## config.mk

```make
export PLATFORM = asap7
export DESIGN_NAME = stream_merge_flat
export DESIGN_NICKNAME = d
export VERILOG_FILES = /design/src/rtl/stream_merge_pkg.sv /design/src/rtl/stream_merge_if.sv /design/src/rtl/stream_merge_axis_out_reg.sv /design/src/rtl/stream_merge.sv /design/src/flat_wrapper.sv
export SDC_FILE = /design/constraint.sdc
export NUM_CORES = 1
export LEC_CHECK = 0
export BUFFER_PORTS_ARGS = -buffer_cell BUFx2_ASAP7_75t_R
export CAP_MARGIN = 15
export CORE_MARGIN = 2
export CORE_UTILIZATION = 33
export CORNER = BC
export DETAILED_ROUTE_END_ITERATION = 10
export HOLD_SLACK_MARGIN = 8.0
export PLACE_DENSITY_LB_ADDON = 0.2
export SYNTH_ARGS = -nofsm -noshare
export SYNTH_HDL_FRONTEND = slang
export SYNTH_SLANG_ARGS = --single-unit
```

## constraint.sdc

```tcl
# times in ps, capacitances in fF
create_clock -name aclk -period 180 [get_ports aclk]
set_input_delay 36 -clock aclk [delete_from_list [all_inputs] [get_ports aclk]]
set_output_delay 36 -clock aclk [all_outputs]
set_load 1 [all_outputs]
```

## src/rtl/stream_merge_pkg.sv

```systemverilog
// rtl/stream_merge_pkg.sv - shared constants, arbiter state encoding and line counter helper
//
// Purpose : Default virtual-channel tdest tags, arbiter FSM encoding and the
//           per-channel line counter update rule used by stream_merge.
// Ports   : none (package)

package stream_merge_pkg;

  localparam logic [9:0] VC0_DEST_DEFAULT = 10'h1e2;
  localparam logic [9:0] VC1_DEST_DEFAULT = 10'h1e3;

  typedef enum logic [1:0] {
    IDLE   = 2'd0,
    GRANT0 = 2'd1,
    GRANT1 = 2'd2
  } arb_state_e;

  // SOF together with EOL means a one-beat line, so the count restarts at 1.
  function automatic logic [15:0] line_cnt_next(input logic [15:0] cnt,
                                                input logic        sof,
                                                input logic        eol);
    logic [15:0] nxt;
    nxt = cnt;
    if (sof && eol) begin
      nxt = 16'd1;
    end else if (sof) begin
      nxt = 16'd0;
    end else if (eol) begin
      nxt = cnt + 16'd1;
    end
    return nxt;
  endfunction

endpackage

```

## src/rtl/stream_merge_if.sv

```systemverilog
// rtl/stream_merge_if.sv - stream handshake bundle with master/slave modports
//
// Purpose : Groups one stream channel: tvalid/tready/tdata/tlast/tuser/tdest.
// Ports   : master - drives tvalid, tdata, tlast, tuser, tdest; samples tready
//           slave  - samples tvalid, tdata, tlast, tuser, tdest; drives tready

interface stream_merge_if #(
  parameter int WIDTH       = 16,
  parameter int TUSER_WIDTH = 1,
  parameter int TDEST_WIDTH = 10
);

  logic                   tvalid;
  logic                   tready;
  logic [WIDTH-1:0]       tdata;
  logic                   tlast;
  logic [TUSER_WIDTH-1:0] tuser;
  logic [TDEST_WIDTH-1:0] tdest;

  modport master (
    output tvalid, tdata, tlast, tuser, tdest,
    input  tready
  );

  modport slave (
    input  tvalid, tdata, tlast, tuser, tdest,
    output tready
  );

endinterface

```

## src/rtl/stream_merge_axis_out_reg.sv

```systemverilog
// rtl/stream_merge_axis_out_reg.sv - single-stage registered stream output (module axis_out_reg)
//
// Purpose : Holds one beat for the merged output. A load replaces the held
//           beat (and may coincide with a drain for full throughput); a drain
//           without a load empties the stage. Payload is frozen while stalled.
// Ports   : aclk, aresetn          clock, synchronous active-low reset
//           load, in_*             beat to capture this cycle
//           out_tready             downstream ready
//           out_tvalid, out_*      registered beat

module axis_out_reg #(
  parameter int WIDTH       = 16,
  parameter int TUSER_WIDTH = 1,
  parameter int TDEST_WIDTH = 10
) (
  input  logic                   aclk,
  input  logic                   aresetn,
  input  logic                   load,
  input  logic [WIDTH-1:0]       in_tdata,
  input  logic                   in_tlast,
  input  logic [TUSER_WIDTH-1:0] in_tuser,
  input  logic [TDEST_WIDTH-1:0] in_tdest,
  input  logic                   out_tready,
  output logic                   out_tvalid,
  output logic [WIDTH-1:0]       out_tdata,
  output logic                   out_tlast,
  output logic [TUSER_WIDTH-1:0] out_tuser,
  output logic [TDEST_WIDTH-1:0] out_tdest
);

  logic                   valid_q, valid_d;
  logic [WIDTH-1:0]       data_q,  data_d;
  logic                   last_q,  last_d;
  logic [TUSER_WIDTH-1:0] user_q,  user_d;
  logic [TDEST_WIDTH-1:0] dest_q,  dest_d;

  always_comb begin
    valid_d = valid_q;
    data_d  = data_q;
    last_d  = last_q;
    user_d  = user_q;
    dest_d  = dest_q;
    if (load) begin
      valid_d = 1'b1;
      data_d  = in_tdata;
      last_d  = in_tlast;
      user_d  = in_tuser;
      dest_d  = in_tdest;
    end else if (out_tready) begin
      valid_d = 1'b0;
    end
  end

  always_ff @(posedge aclk) begin
    if (!aresetn) begin
      valid_q <= 1'b0;
      data_q  <= '0;
      last_q  <= 1'b0;
      user_q  <= '0;
      dest_q  <= '0;
    end else begin
      valid_q <= valid_d;
      data_q  <= data_d;
      last_q  <= last_d;
      user_q  <= user_d;
      dest_q  <= dest_d;
    end
  end

  assign out_tvalid = valid_q;
  assign out_tdata  = data_q;
  assign out_tlast  = last_q;
  assign out_tuser  = user_q;
  assign out_tdest  = dest_q;

endmodule

```

## src/rtl/stream_merge.sv

```systemverilog
// rtl/stream_merge.sv - two-input packet-atomic stream merge with tdest tagging
//
// Purpose : Arbitrates two input streams onto one registered output at line
//           granularity. A grant lasts until the tlast beat is accepted, then
//           the arbiter passes through IDLE (one bubble per line). When both
//           inputs wait, the channel not granted last wins. Each beat is tagged
//           with VC0_DEST / VC1_DEST on tdest.
//           Optional macro STREAM_MERGE_LINE_CNT_EN enables per-channel line
//           counters (SOF on tuser[0] clears, tlast increments); otherwise the
//           counter outputs are tied to 0.
// Ports   : aclk, aresetn        clock, synchronous active-low reset
//           s0_axis, s1_axis     input channels (slave modport)
//           m_axis               merged output (master modport)
//           line_cnt0, line_cnt1 per-channel line counters

module stream_merge
  import stream_merge_pkg::*;
#(
  parameter int                     WIDTH       = 16,
  parameter int                     TUSER_WIDTH = 1,
  parameter int                     TDEST_WIDTH = 10,
  parameter logic [TDEST_WIDTH-1:0] VC0_DEST    = TDEST_WIDTH'(VC0_DEST_DEFAULT),
  parameter logic [TDEST_WIDTH-1:0] VC1_DEST    = TDEST_WIDTH'(VC1_DEST_DEFAULT)
) (
  input  logic          aclk,
  input  logic          aresetn,
  stream_merge_if.slave  s0_axis,
  stream_merge_if.slave  s1_axis,
  stream_merge_if.master m_axis,
  output logic [15:0]   line_cnt0,
  output logic [15:0]   line_cnt1
);

  arb_state_e state_q, state_d;
  // 1 = channel 1 was granted most recently; resets to 1 so channel 0 wins first.
  logic       last_grant_q, last_grant_d;

  logic                   m_valid;
  logic                   s0_rdy, s1_rdy;
  logic                   acc0, acc1;
  logic                   load;
  logic [WIDTH-1:0]       ld_data;
  logic                   ld_last;
  logic [TUSER_WIDTH-1:0] ld_user;
  logic [TDEST_WIDTH-1:0] ld_dest;

  always_comb begin
    state_d      = state_q;
    last_grant_d = last_grant_q;
    s0_rdy       = 1'b0;
    s1_rdy       = 1'b0;
    case (state_q)
      IDLE: begin
        if (s0_axis.tvalid && s1_axis.tvalid) begin
          if (last_grant_q) begin
            state_d      = GRANT0;
            last_grant_d = 1'b0;
          end else begin
            state_d      = GRANT1;
            last_grant_d = 1'b1;
          end
        end else if (s0_axis.tvalid) begin
          state_d      = GRANT0;
          last_grant_d = 1'b0;
        end else if (s1_axis.tvalid) begin
          state_d      = GRANT1;
          last_grant_d = 1'b1;
        end
      end
      GRANT0: begin
        // Accept when the output stage is empty or draining this cycle.
        s0_rdy = ~m_valid | m_axis.tready;
        if (s0_rdy && s0_axis.tvalid && s0_axis.tlast) begin
          state_d = IDLE;
        end
      end
      GRANT1: begin
        s1_rdy = ~m_valid | m_axis.tready;
        if (s1_rdy && s1_axis.tvalid && s1_axis.tlast) begin
          state_d = IDLE;
        end
      end
      default: state_d = IDLE;
    endcase
  end

  always_ff @(posedge aclk) begin
    if (!aresetn) begin
      state_q      <= IDLE;
      last_grant_q <= 1'b1;
    end else begin
      state_q      <= state_d;
      last_grant_q <= last_grant_d;
    end
  end

  assign s0_axis.tready = s0_rdy;
  assign s1_axis.tready = s1_rdy;

  assign acc0    = s0_rdy & s0_axis.tvalid;
  assign acc1    = s1_rdy & s1_axis.tvalid;
  assign load    = acc0 | acc1;
  assign ld_data = acc1 ? s1_axis.tdata : s0_axis.tdata;
  assign ld_last = acc1 ? s1_axis.tlast : s0_axis.tlast;
  assign ld_user = acc1 ? s1_axis.tuser : s0_axis.tuser;
  assign ld_dest = acc1 ? VC1_DEST : VC0_DEST;

  axis_out_reg #(
    .WIDTH      (WIDTH),
    .TUSER_WIDTH(TUSER_WIDTH),
    .TDEST_WIDTH(TDEST_WIDTH)
  ) u_out_reg (
    .aclk      (aclk),
    .aresetn   (aresetn),
    .load      (load),
    .in_tdata  (ld_data),
    .in_tlast  (ld_last),
    .in_tuser  (ld_user),
    .in_tdest  (ld_dest),
    .out_tready(m_axis.tready),
    .out_tvalid(m_valid),
    .out_tdata (m_axis.tdata),
    .out_tlast (m_axis.tlast),
    .out_tuser (m_axis.tuser),
    .out_tdest (m_axis.tdest)
  );

  assign m_axis.tvalid = m_valid;

`ifdef STREAM_MERGE_LINE_CNT_EN
  logic [15:0] line_cnt0_q, line_cnt0_d;
  logic [15:0] line_cnt1_q, line_cnt1_d;

  always_comb begin
    line_cnt0_d = line_cnt0_q;
    line_cnt1_d = line_cnt1_q;
    if (acc0) begin
      line_cnt0_d = line_cnt_next(line_cnt0_q, s0_axis.tuser[0], s0_axis.tlast);
    end
    if (acc1) begin
      line_cnt1_d = line_cnt_next(line_cnt1_q, s1_axis.tuser[0], s1_axis.tlast);
    end
  end

  always_ff @(posedge aclk) begin
    if (!aresetn) begin
      line_cnt0_q <= 16'd0;
      line_cnt1_q <= 16'd0;
    end else begin
      line_cnt0_q <= line_cnt0_d;
      line_cnt1_q <= line_cnt1_d;
    end
  end

  assign line_cnt0 = line_cnt0_q;
  assign line_cnt1 = line_cnt1_q;
`else
  assign line_cnt0 = 16'd0;
  assign line_cnt1 = 16'd0;
`endif

endmodule

```

## src/flat_wrapper.sv

```systemverilog
// flat-port wrapper written by rule: the top's interface ports become plain ports
module stream_merge_flat import stream_merge_pkg::*;
#(
  parameter int                     WIDTH       = 16,
  parameter int                     TUSER_WIDTH = 1,
  parameter int                     TDEST_WIDTH = 10,
  parameter logic [TDEST_WIDTH-1:0] VC0_DEST    = TDEST_WIDTH'(VC0_DEST_DEFAULT),
  parameter logic [TDEST_WIDTH-1:0] VC1_DEST    = TDEST_WIDTH'(VC1_DEST_DEFAULT)
)
  (aclk, aresetn, line_cnt0, line_cnt1, s0_axis_tvalid, s0_axis_tdata, s0_axis_tlast, s0_axis_tuser, s0_axis_tdest, s0_axis_tready, s1_axis_tvalid, s1_axis_tdata, s1_axis_tlast, s1_axis_tuser, s1_axis_tdest, s1_axis_tready, m_axis_tvalid, m_axis_tdata, m_axis_tlast, m_axis_tuser, m_axis_tdest, m_axis_tready);
  stream_merge_if #(.WIDTH(WIDTH), .TUSER_WIDTH(TUSER_WIDTH), .TDEST_WIDTH(TDEST_WIDTH)) s0_axis_i ();
  stream_merge_if #(.WIDTH(WIDTH), .TUSER_WIDTH(TUSER_WIDTH), .TDEST_WIDTH(TDEST_WIDTH)) s1_axis_i ();
  stream_merge_if #(.WIDTH(WIDTH), .TUSER_WIDTH(TUSER_WIDTH), .TDEST_WIDTH(TDEST_WIDTH)) m_axis_i ();
  input  logic aclk;
  input  logic aresetn;
  output logic [15:0] line_cnt0;
  output logic [15:0] line_cnt1;
  input wire logic [$bits(s0_axis_i.tvalid)-1:0] s0_axis_tvalid;
  input wire logic [$bits(s0_axis_i.tdata)-1:0] s0_axis_tdata;
  input wire logic [$bits(s0_axis_i.tlast)-1:0] s0_axis_tlast;
  input wire logic [$bits(s0_axis_i.tuser)-1:0] s0_axis_tuser;
  input wire logic [$bits(s0_axis_i.tdest)-1:0] s0_axis_tdest;
  output wire logic [$bits(s0_axis_i.tready)-1:0] s0_axis_tready;
  input wire logic [$bits(s1_axis_i.tvalid)-1:0] s1_axis_tvalid;
  input wire logic [$bits(s1_axis_i.tdata)-1:0] s1_axis_tdata;
  input wire logic [$bits(s1_axis_i.tlast)-1:0] s1_axis_tlast;
  input wire logic [$bits(s1_axis_i.tuser)-1:0] s1_axis_tuser;
  input wire logic [$bits(s1_axis_i.tdest)-1:0] s1_axis_tdest;
  output wire logic [$bits(s1_axis_i.tready)-1:0] s1_axis_tready;
  output wire logic [$bits(m_axis_i.tvalid)-1:0] m_axis_tvalid;
  output wire logic [$bits(m_axis_i.tdata)-1:0] m_axis_tdata;
  output wire logic [$bits(m_axis_i.tlast)-1:0] m_axis_tlast;
  output wire logic [$bits(m_axis_i.tuser)-1:0] m_axis_tuser;
  output wire logic [$bits(m_axis_i.tdest)-1:0] m_axis_tdest;
  input wire logic [$bits(m_axis_i.tready)-1:0] m_axis_tready;
  assign s0_axis_i.tvalid = s0_axis_tvalid;
  assign s0_axis_i.tdata = s0_axis_tdata;
  assign s0_axis_i.tlast = s0_axis_tlast;
  assign s0_axis_i.tuser = s0_axis_tuser;
  assign s0_axis_i.tdest = s0_axis_tdest;
  assign s0_axis_tready = s0_axis_i.tready;
  assign s1_axis_i.tvalid = s1_axis_tvalid;
  assign s1_axis_i.tdata = s1_axis_tdata;
  assign s1_axis_i.tlast = s1_axis_tlast;
  assign s1_axis_i.tuser = s1_axis_tuser;
  assign s1_axis_i.tdest = s1_axis_tdest;
  assign s1_axis_tready = s1_axis_i.tready;
  assign m_axis_tvalid = m_axis_i.tvalid;
  assign m_axis_tdata = m_axis_i.tdata;
  assign m_axis_tlast = m_axis_i.tlast;
  assign m_axis_tuser = m_axis_i.tuser;
  assign m_axis_tdest = m_axis_i.tdest;
  assign m_axis_i.tready = m_axis_tready;
  stream_merge #(.WIDTH(WIDTH), .TUSER_WIDTH(TUSER_WIDTH), .TDEST_WIDTH(TDEST_WIDTH), .VC0_DEST(VC0_DEST), .VC1_DEST(VC1_DEST)) u_core (.aclk(aclk), .aresetn(aresetn), .s0_axis(s0_axis_i), .s1_axis(s1_axis_i), .m_axis(m_axis_i), .line_cnt0(line_cnt0), .line_cnt1(line_cnt1));
endmodule
```

## asap7_excerpts/config.mk

```make
# Excerpt of asap7/config.mk
# The design's config.mk overrides what is set with ?=.
export DONT_USE_CELLS          = *x1p*_ASAP7* *xp*_ASAP7*
export DONT_USE_CELLS          += SDF* ICG*
export PLACE_DENSITY ?= 0.60
export MIN_ROUTING_LAYER       ?= M2
export MIN_CLK_ROUTING_LAYER   ?= M4
export MAX_ROUTING_LAYER       ?= M7
```

## asap7_excerpts/tech.lef

```lef
# Excerpt of asap7/lef/asap7_tech_1x_201209.lef
LAYER M1
  TYPE ROUTING ;
  DIRECTION VERTICAL ;
  PITCH 0.036 ;
  WIDTH 0.018 ;
END M1
LAYER M2
  TYPE ROUTING ;
  DIRECTION HORIZONTAL ;
  WIDTH 0.018 ;
  PITCH 0.045 0.036 ;
END M2
LAYER M3
  TYPE ROUTING ;
  DIRECTION VERTICAL ;
  PITCH 0.036 ;
  WIDTH 0.018 ;
END M3
LAYER M4
  TYPE ROUTING ;
  DIRECTION HORIZONTAL ;
  PITCH 0.048 ;
  WIDTH 0.024 ;
END M4
LAYER M5
  TYPE ROUTING ;
  DIRECTION VERTICAL ;
  PITCH 0.048 ;
  WIDTH 0.024 ;
END M5
LAYER M6
  TYPE ROUTING ;
  DIRECTION HORIZONTAL ;
  PITCH 0.064 ;
  WIDTH 0.032 ;
END M6
LAYER M7
  TYPE ROUTING ;
  DIRECTION VERTICAL ;
  PITCH 0.064 ;
  WIDTH 0.032 ;
  TYPE ROUTING ;
  DIRECTION VERTICAL ;
END M7
# Excerpt of asap7/lef/asap7sc7p5t_28_R_1x_220121a.lef
SITE asap7sc7p5t
  CLASS CORE ;
  SIZE 0.054 BY 0.270 ;
END asap7sc7p5t
```

## asap7_excerpts/setRC.tcl

```tcl
# Excerpt of asap7/setRC.tcl
# Resistance in kohm and capacitance in fF, per um of wire. Final timing uses extracted values instead.
set_layer_rc -layer M2 -resistance 4.62311E-02 -capacitance 1.84542E-01
set_layer_rc -layer M3 -resistance 3.63251E-02 -capacitance 1.53955E-01
set_layer_rc -layer M4 -resistance 2.03083E-02 -capacitance 1.89434E-01
set_layer_rc -layer M5 -resistance 1.93005E-02 -capacitance 1.71593E-01
set_layer_rc -layer M6 -resistance 1.18619E-02 -capacitance 1.76146E-01
set_layer_rc -layer M7 -resistance 1.25311E-02 -capacitance 1.47030E-01
set_wire_rc -signal -resistance 3.23151E-02 -capacitance 1.73323E-01
set_wire_rc -clock -resistance 5.13971E-02 -capacitance 1.44549E-01
```

## asap7_excerpts/cells.lib

```liberty
/* An excerpt, not the whole library; the values are those that the flow read. Cells: for some kinds
   of gate, the type with the most instances after synthesis of run 1. It also covers part of the
   worst setup path after synthesis of run 1. Delay tables are given for some arcs of that path. The
   other tables are samples, cut to their first index points. Units and nominal conditions, the same
   in each file, are given once. Other cells, attributes and tables are omitted. */
/* asap7/lib/NLDM/asap7sc7p5t_INVBUF_RVT_FF_nldm_220122.lib.gz */
library (asap7sc7p5t_INVBUF_RVT_FF_nldm_211120) {
  delay_model : table_lookup;
  capacitive_load_unit (1,ff);
  leakage_power_unit : "1pW";
  time_unit : "1ps";
  voltage_unit : "1V";
  nom_temperature : 0;
  nom_voltage : 0.77;
  operating_conditions (PVT_0P77V_0C) {
    process : 1;
    temperature : 0;
    voltage : 0.77;
  }
  lu_table_template (delay_template_7x7_x1) {
    variable_1 : input_net_transition;
    variable_2 : total_output_net_capacitance;
  }
  cell (BUFx2_ASAP7_75t_R) {
    area : 0.0729;
    leakage_power () {
      value : 86.9786;
    }
    pin (Y) {
      direction : output;
      function : "A";
      max_capacitance : 92.16;
    }
    pin (A) {
      direction : input;
      capacitance : 0.577042;
    }
  }
  cell (BUFx3_ASAP7_75t_R) {
    area : 0.08748;
    pin (Y) {
      direction : output;
      function : "A";
      max_capacitance : 92.16;
      timing () {
        related_pin : "A";
        timing_sense : positive_unate;
        timing_type : combinational;
        cell_fall (delay_template_7x7_x1) {
          index_1 ("5, 10, 20, 40, 80, 160, 320");
          index_2 ("1.44, 2.88, 5.76, 11.52, 23.04, 46.08, 92.16");
          values ( \
            "12.1753, 13.7857, 16.5021, 21.2998, 30.376, 48.2728, 83.9723", \
            "13.7892, 15.4008, 18.1104, 22.91, 31.9999, 49.9048, 85.5989", \
            "16.8735, 18.4813, 21.196, 26.0084, 35.091, 52.977, 88.6855", \
            "21.4569, 23.1935, 26.0286, 30.9357, 40.0614, 57.9568, 93.6266", \
            "27.9178, 29.7985, 32.795, 37.8172, 47.0131, 64.9496, 100.498", \
            "36.7644, 38.8452, 42.1467, 47.4446, 56.6964, 74.5096, 110.114", \
            "49.6091, 51.953, 55.6697, 61.3955, 71.0156, 88.8578, 124.479" \
          );
        }
      }
    }
    pin (A) {
      direction : input;
      capacitance : 0.693513;
    }
  }
  cell (INVx1_ASAP7_75t_R) {
    area : 0.04374;
    leakage_power () {
      value : 32.6162;
    }
    pin (Y) {
      direction : output;
      function : "!A";
      max_capacitance : 46.08;
    }
    pin (A) {
      direction : input;
      capacitance : 0.683716;
    }
  }
  cell (INVx2_ASAP7_75t_R) {
    area : 0.05832;
    pin (Y) {
      direction : output;
      function : "!A";
      max_capacitance : 92.16;
      timing () {
        related_pin : "A";
        timing_sense : negative_unate;
        timing_type : combinational;
        cell_rise (delay_template_7x7_x1) {
          index_1 ("5, 10, 20, 40, 80, 160, 320");
          index_2 ("1.44, 2.88, 5.76, 11.52, 23.04, 46.08, 92.16");
          values ( \
            "4.89116, 6.83512, 10.7036, 18.2808, 33.4802, 63.7118, 124.294", \
            "6.27745, 8.52927, 12.3304, 19.9639, 35.1223, 65.3697, 125.889", \
            "8.25895, 11.2629, 15.8389, 23.4689, 38.5453, 68.7406, 129.233", \
            "10.978, 14.9511, 21.1601, 30.3434, 45.7047, 75.9444, 136.188", \
            "14.7425, 20.1642, 28.4331, 40.8575, 59.4439, 89.9515, 150.031", \
            "20.3441, 27.3995, 38.5863, 55.3843, 80.322, 117.479, 178.268", \
            "28.7247, 38.2065, 52.6754, 75.2637, 109.333, 159.068, 234.122" \
          );
        }
      }
    }
    pin (A) {
      direction : input;
      capacitance : 1.32045;
    }
  }
}
/* asap7/lib/NLDM/asap7sc7p5t_SIMPLE_RVT_FF_nldm_211120.lib.gz */
library (asap7sc7p5t_SIMPLE_RVT_FF_nldm_250407) {
  lu_table_template (delay_template_7x7) {
    variable_1 : input_net_transition;
    variable_2 : total_output_net_capacitance;
  }
  cell (AND3x1_ASAP7_75t_R) {
    area : 0.08748;
    pin (Y) {
      direction : output;
      function : "(A * B * C)";
      max_capacitance : 46.08;
      timing () {
        related_pin : "A";
        timing_sense : positive_unate;
        timing_type : combinational;
        cell_rise (delay_template_7x7) {
          index_1 ("5, 10, 20, 40, 80, 160, 320");
          index_2 ("0.72, 1.44, 2.88, 5.76, 11.52, 23.04, 46.08");
          values ( \
            "16.0344, 18.6404, 23.0903, 31.0843, 46.3355, 76.5464, 136.823", \
            "17.3127, 19.9042, 24.3472, 32.3537, 47.6155, 77.8285, 138.107", \
            "19.8466, 22.4517, 26.9087, 34.9106, 50.1874, 80.3965, 140.697", \
            "23.2598, 25.891, 30.4629, 38.6268, 53.9673, 84.1819, 144.492", \
            "28.0943, 30.7526, 35.2763, 43.4149, 58.9087, 89.3045, 149.595", \
            "34.8629, 37.6854, 42.2992, 50.426, 65.7889, 96.2693, 156.899", \
            "44.3464, 47.5245, 52.4611, 60.7998, 76.2058, 106.644, 167.15" \
          );
        }
      }
    }
    pin (A) {
      direction : input;
      capacitance : 0.653322;
    }
    pin (B) {
      direction : input;
      capacitance : 0.612447;
    }
    pin (C) {
      direction : input;
      capacitance : 0.645417;
    }
  }
}
/* asap7/lib/NLDM/asap7sc7p5t_SEQ_RVT_FF_nldm_220123.lib */
library (asap7sc7p5t_SEQ_RVT_FF_nldm_220123) {
  power_lut_template (passive_power_template_7x1) {
    variable_1 : input_transition_time;
  }
  cell (DFFHQNx1_ASAP7_75t_R) {
    area : 0.2916;
    leakage_power () {
      value : 150.698;
    }
    pin (QN) {
      direction : output;
      function : "IQN";
      max_capacitance : 46.08;
    }
    pin (CLK) {
      direction : input;
      capacitance : 0.52201;
      internal_power () {
        when : "(!D * !QN)";
        fall_power (passive_power_template_7x1) {
          index_1 ("5, 10");
          values ( \
            "0.729938, 0.724046" \
          );
        }
      }
    }
    pin (D) {
      direction : input;
      capacitance : 0.62135;
    }
    ff (IQN,IQNN) {
      clocked_on : "CLK";
      next_state : "!D";
    }
  }
}
```

# == After elaboration in Yosys (flattened, before gate mapping) ==
# Index checks and enable logic that the tools add are counted.
# totals
elab_cells,46
reg_bits,32
input_bits,61
out_inout_bits,63
# op_classes
bitwise,5
reduce_logical,10
eq_ne,5
n_mux,19
# ops
operator,n
16-bit two-way mux,1
2-bit two-way mux,6
1-bit two-way mux,11
2-bit case mux with 3 select lines,1
1-bit logical AND,5
2-bit by 1-bit != test with 1-bit output (second input constant),2
4-bit by 3-bit != test with 1-bit output (second input constant),1
3-bit AND reduction,1
3-bit nonzero test,1
1-bit AND,2
2-bit by 1-bit == test with 1-bit output (second input constant),1
2-bit == test (second input constant),1
2-bit logical NOT,1
1-bit bitwise OR,2
2-bit AND reduction,1
2-bit nonzero test,1
1-bit inverter,1

# == Logic depth before layout (Yosys ltp) ==
# Gate-level depths: netlist of run 1.
# depth
word_depth,6
ltp_mapped,7
depth_no_buf,5

# == Cells and area by module ==
# From an unflattened synthesis of run 1, not the netlist that was laid out.
# unflattened
hier_cells,256
hier_area_um2,28.387
# modules_own_cells
module,area_per_inst_um2,seq_area_each_um2,n_inst,cells_per_inst
axis_out_reg,18.808,8.456,1,153
stream_merge,9.579,0.875,1,103

# == Worst setup path before layout of run 1 ==
# Ideal clock, no wire load.
# synth_timing
path_type,flip-flop to flip-flop
start,reg u_core.state_q[1]
end,"reg u_core.u_out_reg.data_q[10], in the netlist u_core.u_out_reg.out_tdata[10]"
path_buffers,1
synth_period_minus_slack_ps,169.1
stages_incl_launch_ff,7
path_slack_ps,10.9
required_time_ps,164.8
setup_ps,15.2
arrival_time_ps,153.9
path_cell_list,DFFHQNx1 > INVx2 > AND3x1 > OAI21x1 > BUFx3 > NAND2x1 > OA211x2
# synth_between
elab_chain_len,4
elab_cells_between_ends,8
cone_classes,eq/ne: 2; mux: 3; bitwise: 3
# synth_rtl
item,line_no,rtl
from (decl),stream_merge.sv:34,"arb_state_e state_q, state_d;"
from (signal assigned),stream_merge.sv:92,state_q <= state_d;
2-bit == test or 2-bit by 1-bit == test with 1-bit output (tied branches),stream_merge.sv:52,case (state_q)
1-bit two-way mux,stream_merge.sv:52,
"1-bit AND, on equally long branches","stream_merge.sv:101, stream_merge.sv:100",
16-bit two-way mux or 1-bit bitwise OR (tied branches),"stream_merge.sv:103, stream_merge.sv:102",
to (signal assigned),stream_merge_axis_out_reg.sv:63,data_q <= data_d;
to (decl),stream_merge_axis_out_reg.sv:32,"logic [WIDTH-1:0] data_q, data_d;"
# Parallel ways exist; a longest one is shown, timed or not.
# A chain may end at the register's enable or synchronous reset.

# == Worst setup path in the final report of run 1 ==
# layout_timing
start,reg u_core.state_q[0]
end,out s0_axis_tready
# layout_between
elab_chain_len,2
# layout_rtl
item,line_no,rtl
2-bit by 1-bit == test with 1-bit output,stream_merge.sv:52,
1-bit two-way mux,stream_merge.sv:52,
to (decl),flat_wrapper.sv:23,output wire logic [$bits(s0_axis_i.tready)-1:0] s0_axis_tready;
# Every way passes these cells.

# == Use of the excerpt's cells after synthesis of run 1 ==
# synth_cells_by_type
cell,n,area_um2
BUFx2,43,3.135
INVx1,25,1.094
DFFHQNx1,24,6.998
AND3x1,8,0.700
BUFx3,4,0.350
INVx2,2,0.117
other types (19),94,9.754
total,200,22.147

# == Slew, load and delay along the worst setup path after synthesis of run 1 ==
# Ideal clock, no wire load.
# synth_path_start
path_type,flip-flop to flip-flop
launch_clock_arrival_ps,0.0
# synth_arcs
cell,pins,edge_in_out,input_slew_ps,load_fF,cell_delay_ps
DFFHQNx1,CLK->QN,rise->fall,0.0,4.59,45.3
INVx2,A->Y,fall->rise,32.7,5.01,17.8
AND3x1,A->Y,rise->rise,22.2,1.08,21.5
OAI21x1,A2->Y,rise->fall,11.5,4.12,14.3
BUFx3,A->Y,fall->fall,23.5,10.81,26.3
NAND2x1,B->Y,fall->rise,21.1,0.44,9.1
OA211x2,B->Y,rise->rise,11.0,0.62,19.6
# synth_path_end
arrival_time_ps,153.9
required_time_ps,164.8
path_slack_ps,10.9

==> impl.org, run 1 <==
** Clock tree
- CTS built an H-tree with a depth of 1.
- CTS Root Cell :: BUFx2
- Clock tree synthesis found a total of 24 sinks.
- Cts bufs inserted :: 3
- Source-to-sink clock delay at the later pin of the worst-skew pair :: roughly 37 ps
- Clock-pin slew was measured on the worst setup and hold paths at 31 ps.
- TritonCTS built the clock tree.
- Clock Tree Buf Depth :: 2

** Setup path
- Kind of capture point of the worst setup path :: output port
- The setup path with the least slack is of type flop to output port.
- For this run, the slowest stage of the critical path takes 56 ps.
- Critical register-to-register path startpoint :: u_core.u_out_reg.out_tvalid
- Tracing the worst setup path back leads to its startpoint at u_core.state_q[0].
- Worst-path fanout max :: 7
- Endpoint required time on the critical path :: about 140 ps
- Data on the critical path arrives at its endpoint at between 100 and 150 ps.
- Cell breakdown of the critical path :: INVx2 > AND3x1 > BUFx2
- The worst setup path is launched from a flop.
- Standard cell with the maximum stage delay on the critical path :: DFFHQNx2

** Timing
- Final hold viol count :: 0
- Max-slew headroom :: 84.39%
- After routing, the total negative slack on setup checks comes to 0 ps.
- Fmax :: 5776 MHz
- Setup violations, final :: 0
- Max Transition Viols Final :: 0
- Fin crit share :: roughly 96%
- The clock arrives with 3.274 ps of skew.
- Setup repair after global routing left no endpoint under its margin.
- Worst-Margin Slew :: 49.96 ps
- Period minus WS final :: 173.1 ps

** Pwr
- Power density relative to cell area :: approximately 19000 nW/um^2
- IR analysis of the VDD net gives a maximum drop of 0.003674 V.
- Summed over all cells, the static leakage comes to ~0.017 uW.

** Drt
- For this run, the detailed router's first-pass iteration total came to 2.
- Routed wire length per instance :: 1.787 um
- Number of design rule violations left after detail routing :: 0
- The detail route stage leaves a number of antenna-violating nets equal to 0.
- M2 Wirelength :: 210 um
- The routed design has just under 600 um of wire.
- Top routing layer used :: M5
- Total length of routed M4 wires :: 67 um
- In the routed layout, each cell is associated on average with a via count of 5.290.
- Detailed routing placed a total of 237 um of wire on M3.
- Iteration-0 DRC Markers :: 50
- The routed layout has 1714 vias.

** Final layout
- Synth-to-Final Area Change :: 24.29%
- The multi-input combinational cells in the finished layout cover a total of 9.885 sq um.
- Cells with a size suffix above 1 make up 46.99% of the layout.
- Once layout is done, the placed cells without fillers occupy approximately 28 sq um.
- At the end of the flow, the number of nets in the layout was 328.
- The filler cells instantiated in the layout total 375.
- Seq. cell area :: 7.013 sq um
- Inserted Diodes :: 0

** Global route
- Remaining Overflow, GRT :: 0
- The via count of the first global-routing pass came to 1670.
- The first global-routing pass estimated 875 um of wire.
- Entering global routing, the biggest net connects 22 pins.
- Global routing consumed, over all layers together, around 4.6% of the routing resources.

** Run
- Max-cap violations :: 0

** Floorplanning
- Die W :: 12.19 um
- In this run the standard cell core region covers 63.42 sq um.
- Top Ports :: 124
- Number of rows in the core area :: 29
- Initial standard-cell utilization of the core :: 34.92%
- Die height :: ~12 um
- Die area :: 148.6 sq um

** Logic synthesis
- Syn avg cell area :: 0.1107 sq um
- Yosys instantiated no cell more often than BUFx2.
- Post-synth design cell area :: 22.15 sq um
- For this run, the number of Yosys warnings is 1.
- By area the synthesized netlist is led by DFFHQNx1 32%, BUFx2 14%, OA211x2 8.4%, AO21x1 7.1%, NAND2x1 7.1%.
- Synthesis produced 200 cells.
- The commonest cells after synthesis are 43 x BUFx2, 25 x INVx1, 24 x DFFHQNx1.
- Top-area cell type share of the netlist area :: 31.60%
- Sequential elements use 31.60% of the synthesized area.
- Post-synthesis sequential element count :: 24
- Synthesis instantiated 25 different standard cells from the library.
- In the synthesized netlist the async set-or-reset flop fraction comes to 0%.
- Synth Flop Type :: DFFHQNx1
- Biggest area consumer among synthesized cells :: DFFHQNx1

** Placed design
- In this run the tool buffered the top-level ports with 67 buffer cells.
- Once detailed placement completed, the half-perimeter wirelength came to 476.4 um.
- Final weighted congestion in routability-driven placement :: 0.5241
- Post-place instance area :: 26.91 sq um

** Worst hold path
- Worst hold path class :: input pin to flop
- The worst hold path begins at s1_axis_tdata[15].

** Outcome
- The run finished with clean final reports.
cell type report:
class	count	share of cell area [%]
multi-input cells	98	35.91
flip-flops and latches	24	25.48
repair buffers	77	21.13
well taps	58	6.144
tie cells	36	5.720
inverters	27	4.396
clock buffers	4	1.218
cells in the final DEF (no fill, tap or decap), drive strengths merged, types with 2 or more instances in the layout:
| cell | count |
|---|---|
| NOR2 | 4 |
| AO21 | 18 |
| INV | 27 |
| NAND2 | 18 |
| TIELO | 36 |
| DFFHQN | 24 |
| AND3 | 9 |
| AND2 | 15 |
| OAI21 | 2 |
| OA211 | 16 |
| BUF | 81 |
| AOI21 | 3 |
| OA21 | 8 |
metrics by stage:
stage / hold slack [ps] / instances / util, % / total power, uW / setup WS, ps
6_report: 21.96 / 324 / 43.40 / 529.5 / 6.866
5_1_grt: 19.63 / 324 / 43.40 / 552.5 / 0.3900
4_1_cts: 20.81 / 323 / 43.26 / 534.1 / 4.118
3_5_place_dp: 36.60 / 317 / 42.44 / 436.6 / 9.088
3_3_place_gp: 36.54 / 317 / 42.44 / 436.6 / 7.875
2_1_floorplan: 35.38 / 235 / - / 401.3 / 10.92
metal layers:
| metal | track usage [%] | vias to the layer above |
|---|---|---|
| M1 | - | 696 |
| M2 | 8.790 | 818 |
| M3 | 8.298 | 135 |
| M4 | 2.815 | 65 |
| M5 | 2.698 | 0 |
| M6 | 0 | 0 |
| M7 | 0 | - |
sequential cells by signal, summed over array words and instances (netlist names):
signal	count
u_core.u_out_reg.out_tdata	16
u_core.state_q	2
u_core.u_out_reg.out_tdest	2
u_core.last_grant_q	1
u_core.u_out_reg.out_tlast	1
u_core.u_out_reg.out_tuser	1
u_core.u_out_reg.out_tvalid	1
worst paths after layout:
path | to | slack [ps] | cells past startpoint
max | s0_axis_tready | 7 | 3
min | u_core.u_out_reg.out_tdata[15] | 22 | 3
max reg2reg | u_core.u_out_reg.out_tdata[0] | 8 | 7
min reg2reg | u_core.u_out_reg.out_tdest[7] | 38 | 1
logic make-up after synthesis:
group / Yosys count / synth area share [%]
buffers and inverters: 77 / 23.57
AND/OR/NAND/NOR: 50 / 22.25
AO/OA/AOI/OAI: 48 / 22.38
flip-flops: 24 / 31.60
other: 1 / 0.1975
power by group:
part / total [uW] / switching [uW] / internal [uW]
combinational: 180 / 82.3 / 97.2
clock: 98.5 / 62.3 / 36.2
sequential: 251 / 16.2 / 235
critical path, delay by kind of cell, from the launching register on:
family / cells / cell delay (ps)
and+or+nand+nor: 1 / 18
buffers and inverters: 2 / 25
DFF: 1 / 56
what timing repair did:
item,in CTS,in global routing
endpoints found under the setup margin,2,2
pin swaps,0,1
hold buffers,0,0
gates resized for setup,1,0
setup buffers,2,2
(Power assumes the default switching activity.)
==> run 2: changes to the inputs <==
==> constraint.sdc (replaced) <==
# times in ps, capacitances in fF
create_clock -name aclk -period 180 [get_ports aclk]
set_input_delay 0 -clock aclk [delete_from_list [all_inputs] [get_ports aclk]]
set_output_delay 0 -clock aclk [all_outputs]
set_load 1 [all_outputs]
==> impl.org, run 2 (same netlist as run 1, synthesis figures left out) <==
** Setup path
- The category of the critical setup timing path is flop to flop (was flop to output port).
- The family with the most delay on the worst path is compound AO/OA/AOI/OAI gates (was flip-flops).
- Kind of capture point of the worst setup path :: flop (was output port)
- Data arrival at the endpoint of the critical path :: 204 ps (was 137 ps)
- The biggest fanout along the worst timing path was 18 (was 7).
- Worst path buffer plus inverter count :: 1 (was 2)
- The data required time at the worst endpoint is 209 ps (was 144 ps).
- Largest incremental delay on the critical path :: 46 ps (was 56 ps)
- The critical path startpoint category was a flop (unchanged).
- Standard cell with the maximum stage delay on the critical path :: DFFHQNx1 (was DFFHQNx2)
- Cell breakdown of the critical path: OA21x2 > AND3x4 > AND2x4 > AO21x1 > BUFx2 > OA211x2 (was INVx2 > AND3x1 > BUFx2).

** Final layout
- The number of flip-flops in the largest register was 16 (unchanged).
- The area growth from synthesis to layout came to 46.48% (was 24.29%).
- Most frequent cells in the layout :: 142 x BUFx2, 36 x TIELOx1, 25 x INVx1 (was 70 x BUFx2, 36 x TIELOx1, 25 x INVx1)
- The final instance count without filler cells was 392 (was 324).
- Inserted Diodes :: 0 (unchanged)
- The most common cell after layout, fill and taps aside is BUFx2 (unchanged).
- The end-of-flow core utilization is 51.15% (was 43.40%).
- Fraction of layout instances using a drive strength above 1 :: 57.49% (was 46.99%)
- Total number of nets in the final design :: 396 (was 328)

** Timing
- The maximum achievable frequency came to 5712 MHz (was 5776 MHz).
- Post-route clock skew :: 2.479 ps (was 3.274 ps)
- Max-slew headroom :: 83.25% (was 84.39%)
- The count of final setup violators was 0 (unchanged).
- The post-route fraction of the period consumed by the critical path came to 97.27% (was 96.19%).
- The actual slew at the worst max-slew pin is 53.60 ps (was 49.96 ps).
- The total negative slack for setup checks was 0 ps (unchanged).
- Max Transition Viols Final :: 0 (unchanged)
- Period minus WS final :: 175.1 ps (was 173.1 ps)
- Unrepaired setup endpoints after global routing :: yes (was no)
- The total count of hold-check failures in the final report is 0 (unchanged).

** Drt
- The count of nets left with antenna violations after detail routing came to 0 (unchanged).
- The number of DRC violations after detailed routing was 0 (unchanged).
- The first-pass iteration count of the detailed router was 4 (was 2).
- Routed vias/inst :: 5.105 (was 5.290)
- Routed wire length per instance :: 1.587 um (was 1.787 um)
- The vias after detailed routing was 2001 (was 1714).
- The count of routing violations after the opening detailed-route iteration came to 35 (was 50).
- The total wire length after detailed routing is 622 um (was 579 um).

** Floorplanning
- Initial standard-cell utilization of the core :: 34.92% (unchanged)
- Top Ports :: 124 (unchanged)
- The floorplan die width is 12.19 um (unchanged).
- Die area :: 148.6 sq um (unchanged)
- The die boundary height is 12.19 um (unchanged).
- Number of rows in the core area :: 29 (unchanged)
- Area of the core region :: 63.42 sq um (unchanged)

** Pwr
- The total power density per cell area is 17570 nW/um^2 (was 19230 nW/um^2).
- VDD IR max :: 0.005177 V (was 0.003674 V)
- The post-layout total power came to 570.1 uW (was 529.5 uW).
- Leak :: 0.01938 uW (was 0.01663 uW)

** Global route
- First-pass GRT wire length :: 972 um (was 875 um)
- Global Route Usage Sum :: 4.974% (was 4.575%)
- Remaining Overflow, GRT :: 0 (unchanged)
- The via count of the first global-routing pass came to 1993 (was 1670).
- The maximum number of pins on one net before global-route repair came to 22 (unchanged).

** Clock tree
- TritonCTS clock tree :: built (unchanged)
- Source-to-sink clock delay at the later pin of the worst-skew pair :: 36 ps (was 37 ps)
- The number of buffers added by the clock tree synthesis step came to 3 (unchanged).
- The clock-pin slew of the registers on the worst-case setup and hold paths was 31 ps (about the same).
- Setup Buffers After CTS :: 0 (was 2)
- The CTS root buffer is BUFx2 (unchanged).
- The total number of clock tree sinks is 24 (unchanged).
- Clock Tree Buf Depth :: 2 (unchanged)
- The number of levels the H-tree was split into came to 1 (unchanged).

** Run
- Max-cap violations :: 0 (unchanged)

** Placed design
- The placed instance count came to 316 (was 317).
- Number of buffers added on ports :: 67 (unchanged)
- The HPWL after detailed placement was 482.2 um (was 476.4 um).
- Final weighted congestion in routability-driven placement :: 0.5167 (was 0.5241)

** Worst hold path
- Worst hold path class :: input pin to flop (unchanged)

** Outcome
- Run status :: finished clean (unchanged)
run 2: changes by cell type in the layout (fill, tap and decap cells not counted):
cell,previous run,this run
BUFx4f,1,2
DFFHQNx1,23,24
DFFHQNx2,1,0
BUFx3,9,4
BUFx2,70,142
run 2: path summary, 6_finish.rpt:
| path | from | to | slack, ps | depth (start not counted) |
|---|---|---|---|---|
| worst max register to register | u_core.u_out_reg.out_tvalid | u_core.u_out_reg.out_tdata[14] | 5 | 6 |
| worst max-delay path | u_core.u_out_reg.out_tvalid | u_core.u_out_reg.out_tdata[14] | 5 | 6 |
| worst min register to register | u_core.u_out_reg.out_tdest[7] | u_core.u_out_reg.out_tdest[7] | 38 | 1 |
| worst min-delay path | s0_axis_tdata[15] | u_core.u_out_reg.out_tdata[15] | 13 | 5 |
run 2: routing by layer:
metal | global-route usage, % | vias to the layer above | wire length, um
M7 | 0 | - | 0
M1 | - | 832 | -
M4 | 2.576 | 63 | 62
M6 | 0 | 0 | 0
M3 | 10.12 | 138 | 281
M5 | 2.126 | 0 | 55
M2 | 9.411 | 968 | 223
run 2: what timing repair did:
item,4_1_cts,5_1_grt
endpoints found under the hold margin,23,0
gates resized for setup,0,1
hold buffers,72,0
endpoints found under the setup margin,0,4
run 2: cell type report:
cell class | instances | area [sq um]
tie cells | 36 | 1.575
repair buffers | 145 | 10.75
clock buffers | 4 | 0.3353
well taps | 58 | 1.691
multi-input cells | 98 | 9.885
flip-flops and latches | 24 | 6.998
inverters | 27 | 1.210
fillers | 390 | 30.98
run 2: tightest hold or removal path, delay by kind of cell:
| family | cells | cell delay (ps) |
|---|---|---|
| AOI/OAI and AO/OA | 2 | 29 |
| buffers and inverters | 3 | 34 |
run 2: per-stage QoR:
stage	area, sq um	hold slack, ps	setup WS [ps]
after global placement	26.83	27.34	16.29
after global routing	32.44	11.18	-0.7345
after detailed placement	26.83	27.39	16.00
after floorplan	23.68	9.575	10.92
final	32.44	12.68	4.919
after CTS	32.41	11.93	5.125
run 2: power breakdown:
part	total, uW	switching (uW)	leakage, uW	internal, uW
registers	251	16.5	0.00389	235
clock network	99.9	63.7	0.000217	36.2
logic	219	91.9	0.0153	127
total	570	172	0.0194	398
==> run 3: changes to the inputs <==
--- a/config.mk
+++ b/config.mk
@@ -8,7 +8,7 @@
 export BUFFER_PORTS_ARGS = -buffer_cell BUFx2_ASAP7_75t_R
 export CAP_MARGIN = 15
 export CORE_MARGIN = 2
-export CORE_UTILIZATION = 33
+export CORE_UTILIZATION = 39
 export CORNER = BC
 export DETAILED_ROUTE_END_ITERATION = 10
 export HOLD_SLACK_MARGIN = 8.0
==> impl.org, run 3 (same netlist as run 1, synthesis figures left out) <==
** Setup path
- The beginning of the worst register-to-register path was u_core.u_out_reg.out_tvalid (unchanged).
- The first element of the critical path is u_core.u_out_reg.out_tvalid (unchanged).
- Endpoint required time on the critical path :: 209 ps (about the same)
- Crit path to :: u_core.u_out_reg.out_tdata[9] (was u_core.u_out_reg.out_tdata[14])
- The delay contributed by the slowest stage of the critical path came to 46 ps (about the same).
- The category of the critical setup timing path was flop to flop (unchanged).
- Cell breakdown of the critical path: OA21x2 > AND3x4 > AND2x2 > AO21x1 > BUFx2 > OA211x2 (was OA21x2 > AND3x4 > AND2x4 > AO21x1 > BUFx2 > OA211x2).
- The number of cell instances on the worst register-to-register path is 6 (unchanged).
- Flop2flop setup slack :: 3 ps (was 5 ps)
- Standard cell with the maximum stage delay on the critical path :: DFFHQNx1 (unchanged)
- Reg-to-reg endpoint :: u_core.u_out_reg.out_tdata[9] (was u_core.u_out_reg.out_tdata[14])
- Worst-path fanout max :: 16 (was 18)
- The sort of element at the end of the critical path is a flop (unchanged).
- Data arrival at the endpoint of the critical path :: 205 ps (was 204 ps)
- Crit start category :: flop (unchanged)

** Clock tree
- The clock-pin slew of the registers on the worst-case setup and hold paths was 31 ps (about the same).
- Clock Tree Buf Depth :: 2 (unchanged)
- The CTS root buffer is BUFx2 (unchanged).
- Cts bufs inserted :: 3 (unchanged)
- Sink count of the clock tree :: 24 (unchanged)
- TritonCTS clock tree :: built (unchanged)
- The clock network latency to the later pin of the worst-skew pair came to 37 ps (was 36 ps).
- The number of levels the H-tree was split into came to 1 (unchanged).

** Global route
- Global Route Usage Sum :: 5.544% (was 4.974%)
- The remaining global-route overflow came to 0 (unchanged).
- The wire length of the first global-routing pass is 981 um (was 972 um).
- The via count of the first global-routing pass was 2007 (was 1993).
- Maximum number of pins on one net before global-route repair :: 25 (was 22)

** Pwr
- Total power :: 571.6 uW (was 570.1 uW)
- The maximum ir drop on the vdd rail is 0.004095 V (was 0.005177 V).
- Leak :: 0.01976 uW (was 0.01938 uW)
- The total power density per cell area came to 17560 nW/um^2 (was 17570 nW/um^2).

** Timing
- The clock period minus worst slack is 176.6 ps (was 175.1 ps).
- Fin crit share :: 98.10% (was 97.27%)
- Post-route clock skew :: 3.090 ps (was 2.479 ps)
- Unrepaired setup endpoints after global routing: yes (unchanged).
- The total count of hold-check failures in the final report is 0 (unchanged).
- Max-slew headroom :: 84.89% (was 83.25%)
- Setup violations, final :: 0 (unchanged)
- Max Transition Viols Final :: 0 (unchanged)
- The actual slew at the worst max-slew pin came to 48.35 ps (was 53.60 ps).
- Fmax :: 5663 MHz (was 5712 MHz)
- The worst hold slack is 12.00 ps (was 12.68 ps).

** Floorplanning
- The area inside the core boundary came to 54.33 sq um (was 63.42 sq um).
- Die height :: 11.54 um (was 12.19 um)
- The floorplan die width was 11.54 um (was 12.19 um).
- The starting density of the core is 40.77% (was 34.92%).
- Number of rows in the core area :: 27 (was 29)
- Die area :: 133.1 sq um (was 148.6 sq um)
- Top Ports :: 124 (unchanged)

** Worst hold path
- Worst hold path class :: input pin to flop (unchanged)
- The beginning of the worst hold path was aresetn (was s0_axis_tdata[15]).

** Final layout
- Count of fill cells added during filler insertion :: 345 (was 390)
- Fraction of layout instances using a drive strength above 1 :: 57.74% (was 57.49%)
- The area growth from synthesis to layout was 46.94% (was 46.48%).
- Inserted Diodes :: 0 (unchanged)
- Most frequent cells in the layout: 141 x BUFx2, 36 x TIELOx1, 25 x INVx1 (was 142 x BUFx2, 36 x TIELOx1, 25 x INVx1).
- Most common library cell in the layout ignoring fill and taps :: BUFx2 (unchanged)
- The number of nets in the finished design is 398 (was 396).
- Utilization after layout :: 59.90% (was 51.15%)
- Largest register FFs :: 16 (unchanged)

** Drt
- Routed via count :: 2006 (was 2001)
- The number of DRC violations after detailed routing was 0 (unchanged).
- First-pass iteration count of the detailed router :: 3 (was 4)
- The routed wire length per instance was 1.572 um (was 1.587 um).
- Total routed wirelength :: 613 um (was 622 um)
- Routed vias/inst :: 5.144 (was 5.105)
- The count of routing violations after the opening detailed-route iteration is 82 (was 35).
- The count of nets left with antenna violations after detail routing was 0 (unchanged).

** Run
- Max-cap violations :: 0 (unchanged)

** Outcome
- Run status: finished clean (unchanged).

** Placed design
- Number of buffers added on ports :: 67 (unchanged)
- The HPWL after detailed placement was 467.9 um (was 482.2 um).
- The last weighted congestion value of the routability-driven placer is 0.5120 (was 0.5167).
==> run 3: changes by cell type in the layout (fill, tap and decap cells not counted) <==
cell    before  now
BUFx6f       1    2
BUFx2      142  141
BUFx3        4    7
BUFx4f       2    1
==> run 3: area by class of cell <==
cell class	instances	area (sq um)	area share (%)
multi-input cells	98	9.885	30.38
well taps	54	1.575	4.839
flip-flops and latches	24	6.998	21.51
clock buffers	4	0.3353	1.030
inverters	27	1.210	3.719
repair buffers	147	10.96	33.69
tie cells	36	1.575	4.839
==> run 3: how the worst min path moves through the flow <==
| stage | end | slack, ps | depth (start not counted) |
|---|---|---|---|
| 3_5_place_dp | u_core.state_q[0] | 28 | 4 |
| 2_1_floorplan | u_core.state_q[0] | 10 | 3 |
| 4_1_cts | u_core.u_out_reg.out_tdata[15] | 13 | 5 |
| 5_1_grt | u_core.last_grant_q | 13 | 4 |
| 6_report | u_core.last_grant_q | 12 | 4 |
| 3_3_place_gp | u_core.state_q[0] | 28 | 4 |
==> run 3: per-stage QoR <==
step	cells	setup slack, ps	instance area, sq um	TNS [ps]
floorplan	235	10.92	23.68	0
global placement	312	13.93	26.71	0
detailed placement	312	13.10	26.71	0
CTS	387	3.024	32.22	0
global route	390	-2.944	32.54	-2.944
finish	390	3.427	32.54	0
==> run 3: report_power, final <==
group | leakage [uW] | internal [uW] | switching, uW
sequential | 0.00389 | 235 | 16.9
combinational | 0.0157 | 128 | 91.6
clock | 0.000217 | 36.2 | 63.7
==> run 3: critical path, delay by kind of cell, from the launching register on <==
| kind | cells | cell delay (ps) |
|---|---|---|
| and+or+nand+nor | 2 | 52 |
| buffers and inverters | 1 | 13 |
| DFF | 1 | 46 |
| AOI/OAI and AO/OA | 3 | 53 |
==> run 3: repair_timing <==
action,4_1_cts,5_1_grt
setup buffers,0,3
hold buffers,71,0
setup endpoints to repair,0,4
gates resized for setup,0,0
hold endpoints to repair,24,0
==> run 3: per-layer routing <==
metal | global-route usage [%] | vias up | wire length, um
M7 | 0 | - | 0
M6 | 0 | 0 | 0
M5 | 2.714 | 0 | 58
M4 | 2.998 | 66 | 60
M3 | 11.38 | 131 | 282
M2 | 9.974 | 973 | 211
M1 | - | 836 | -
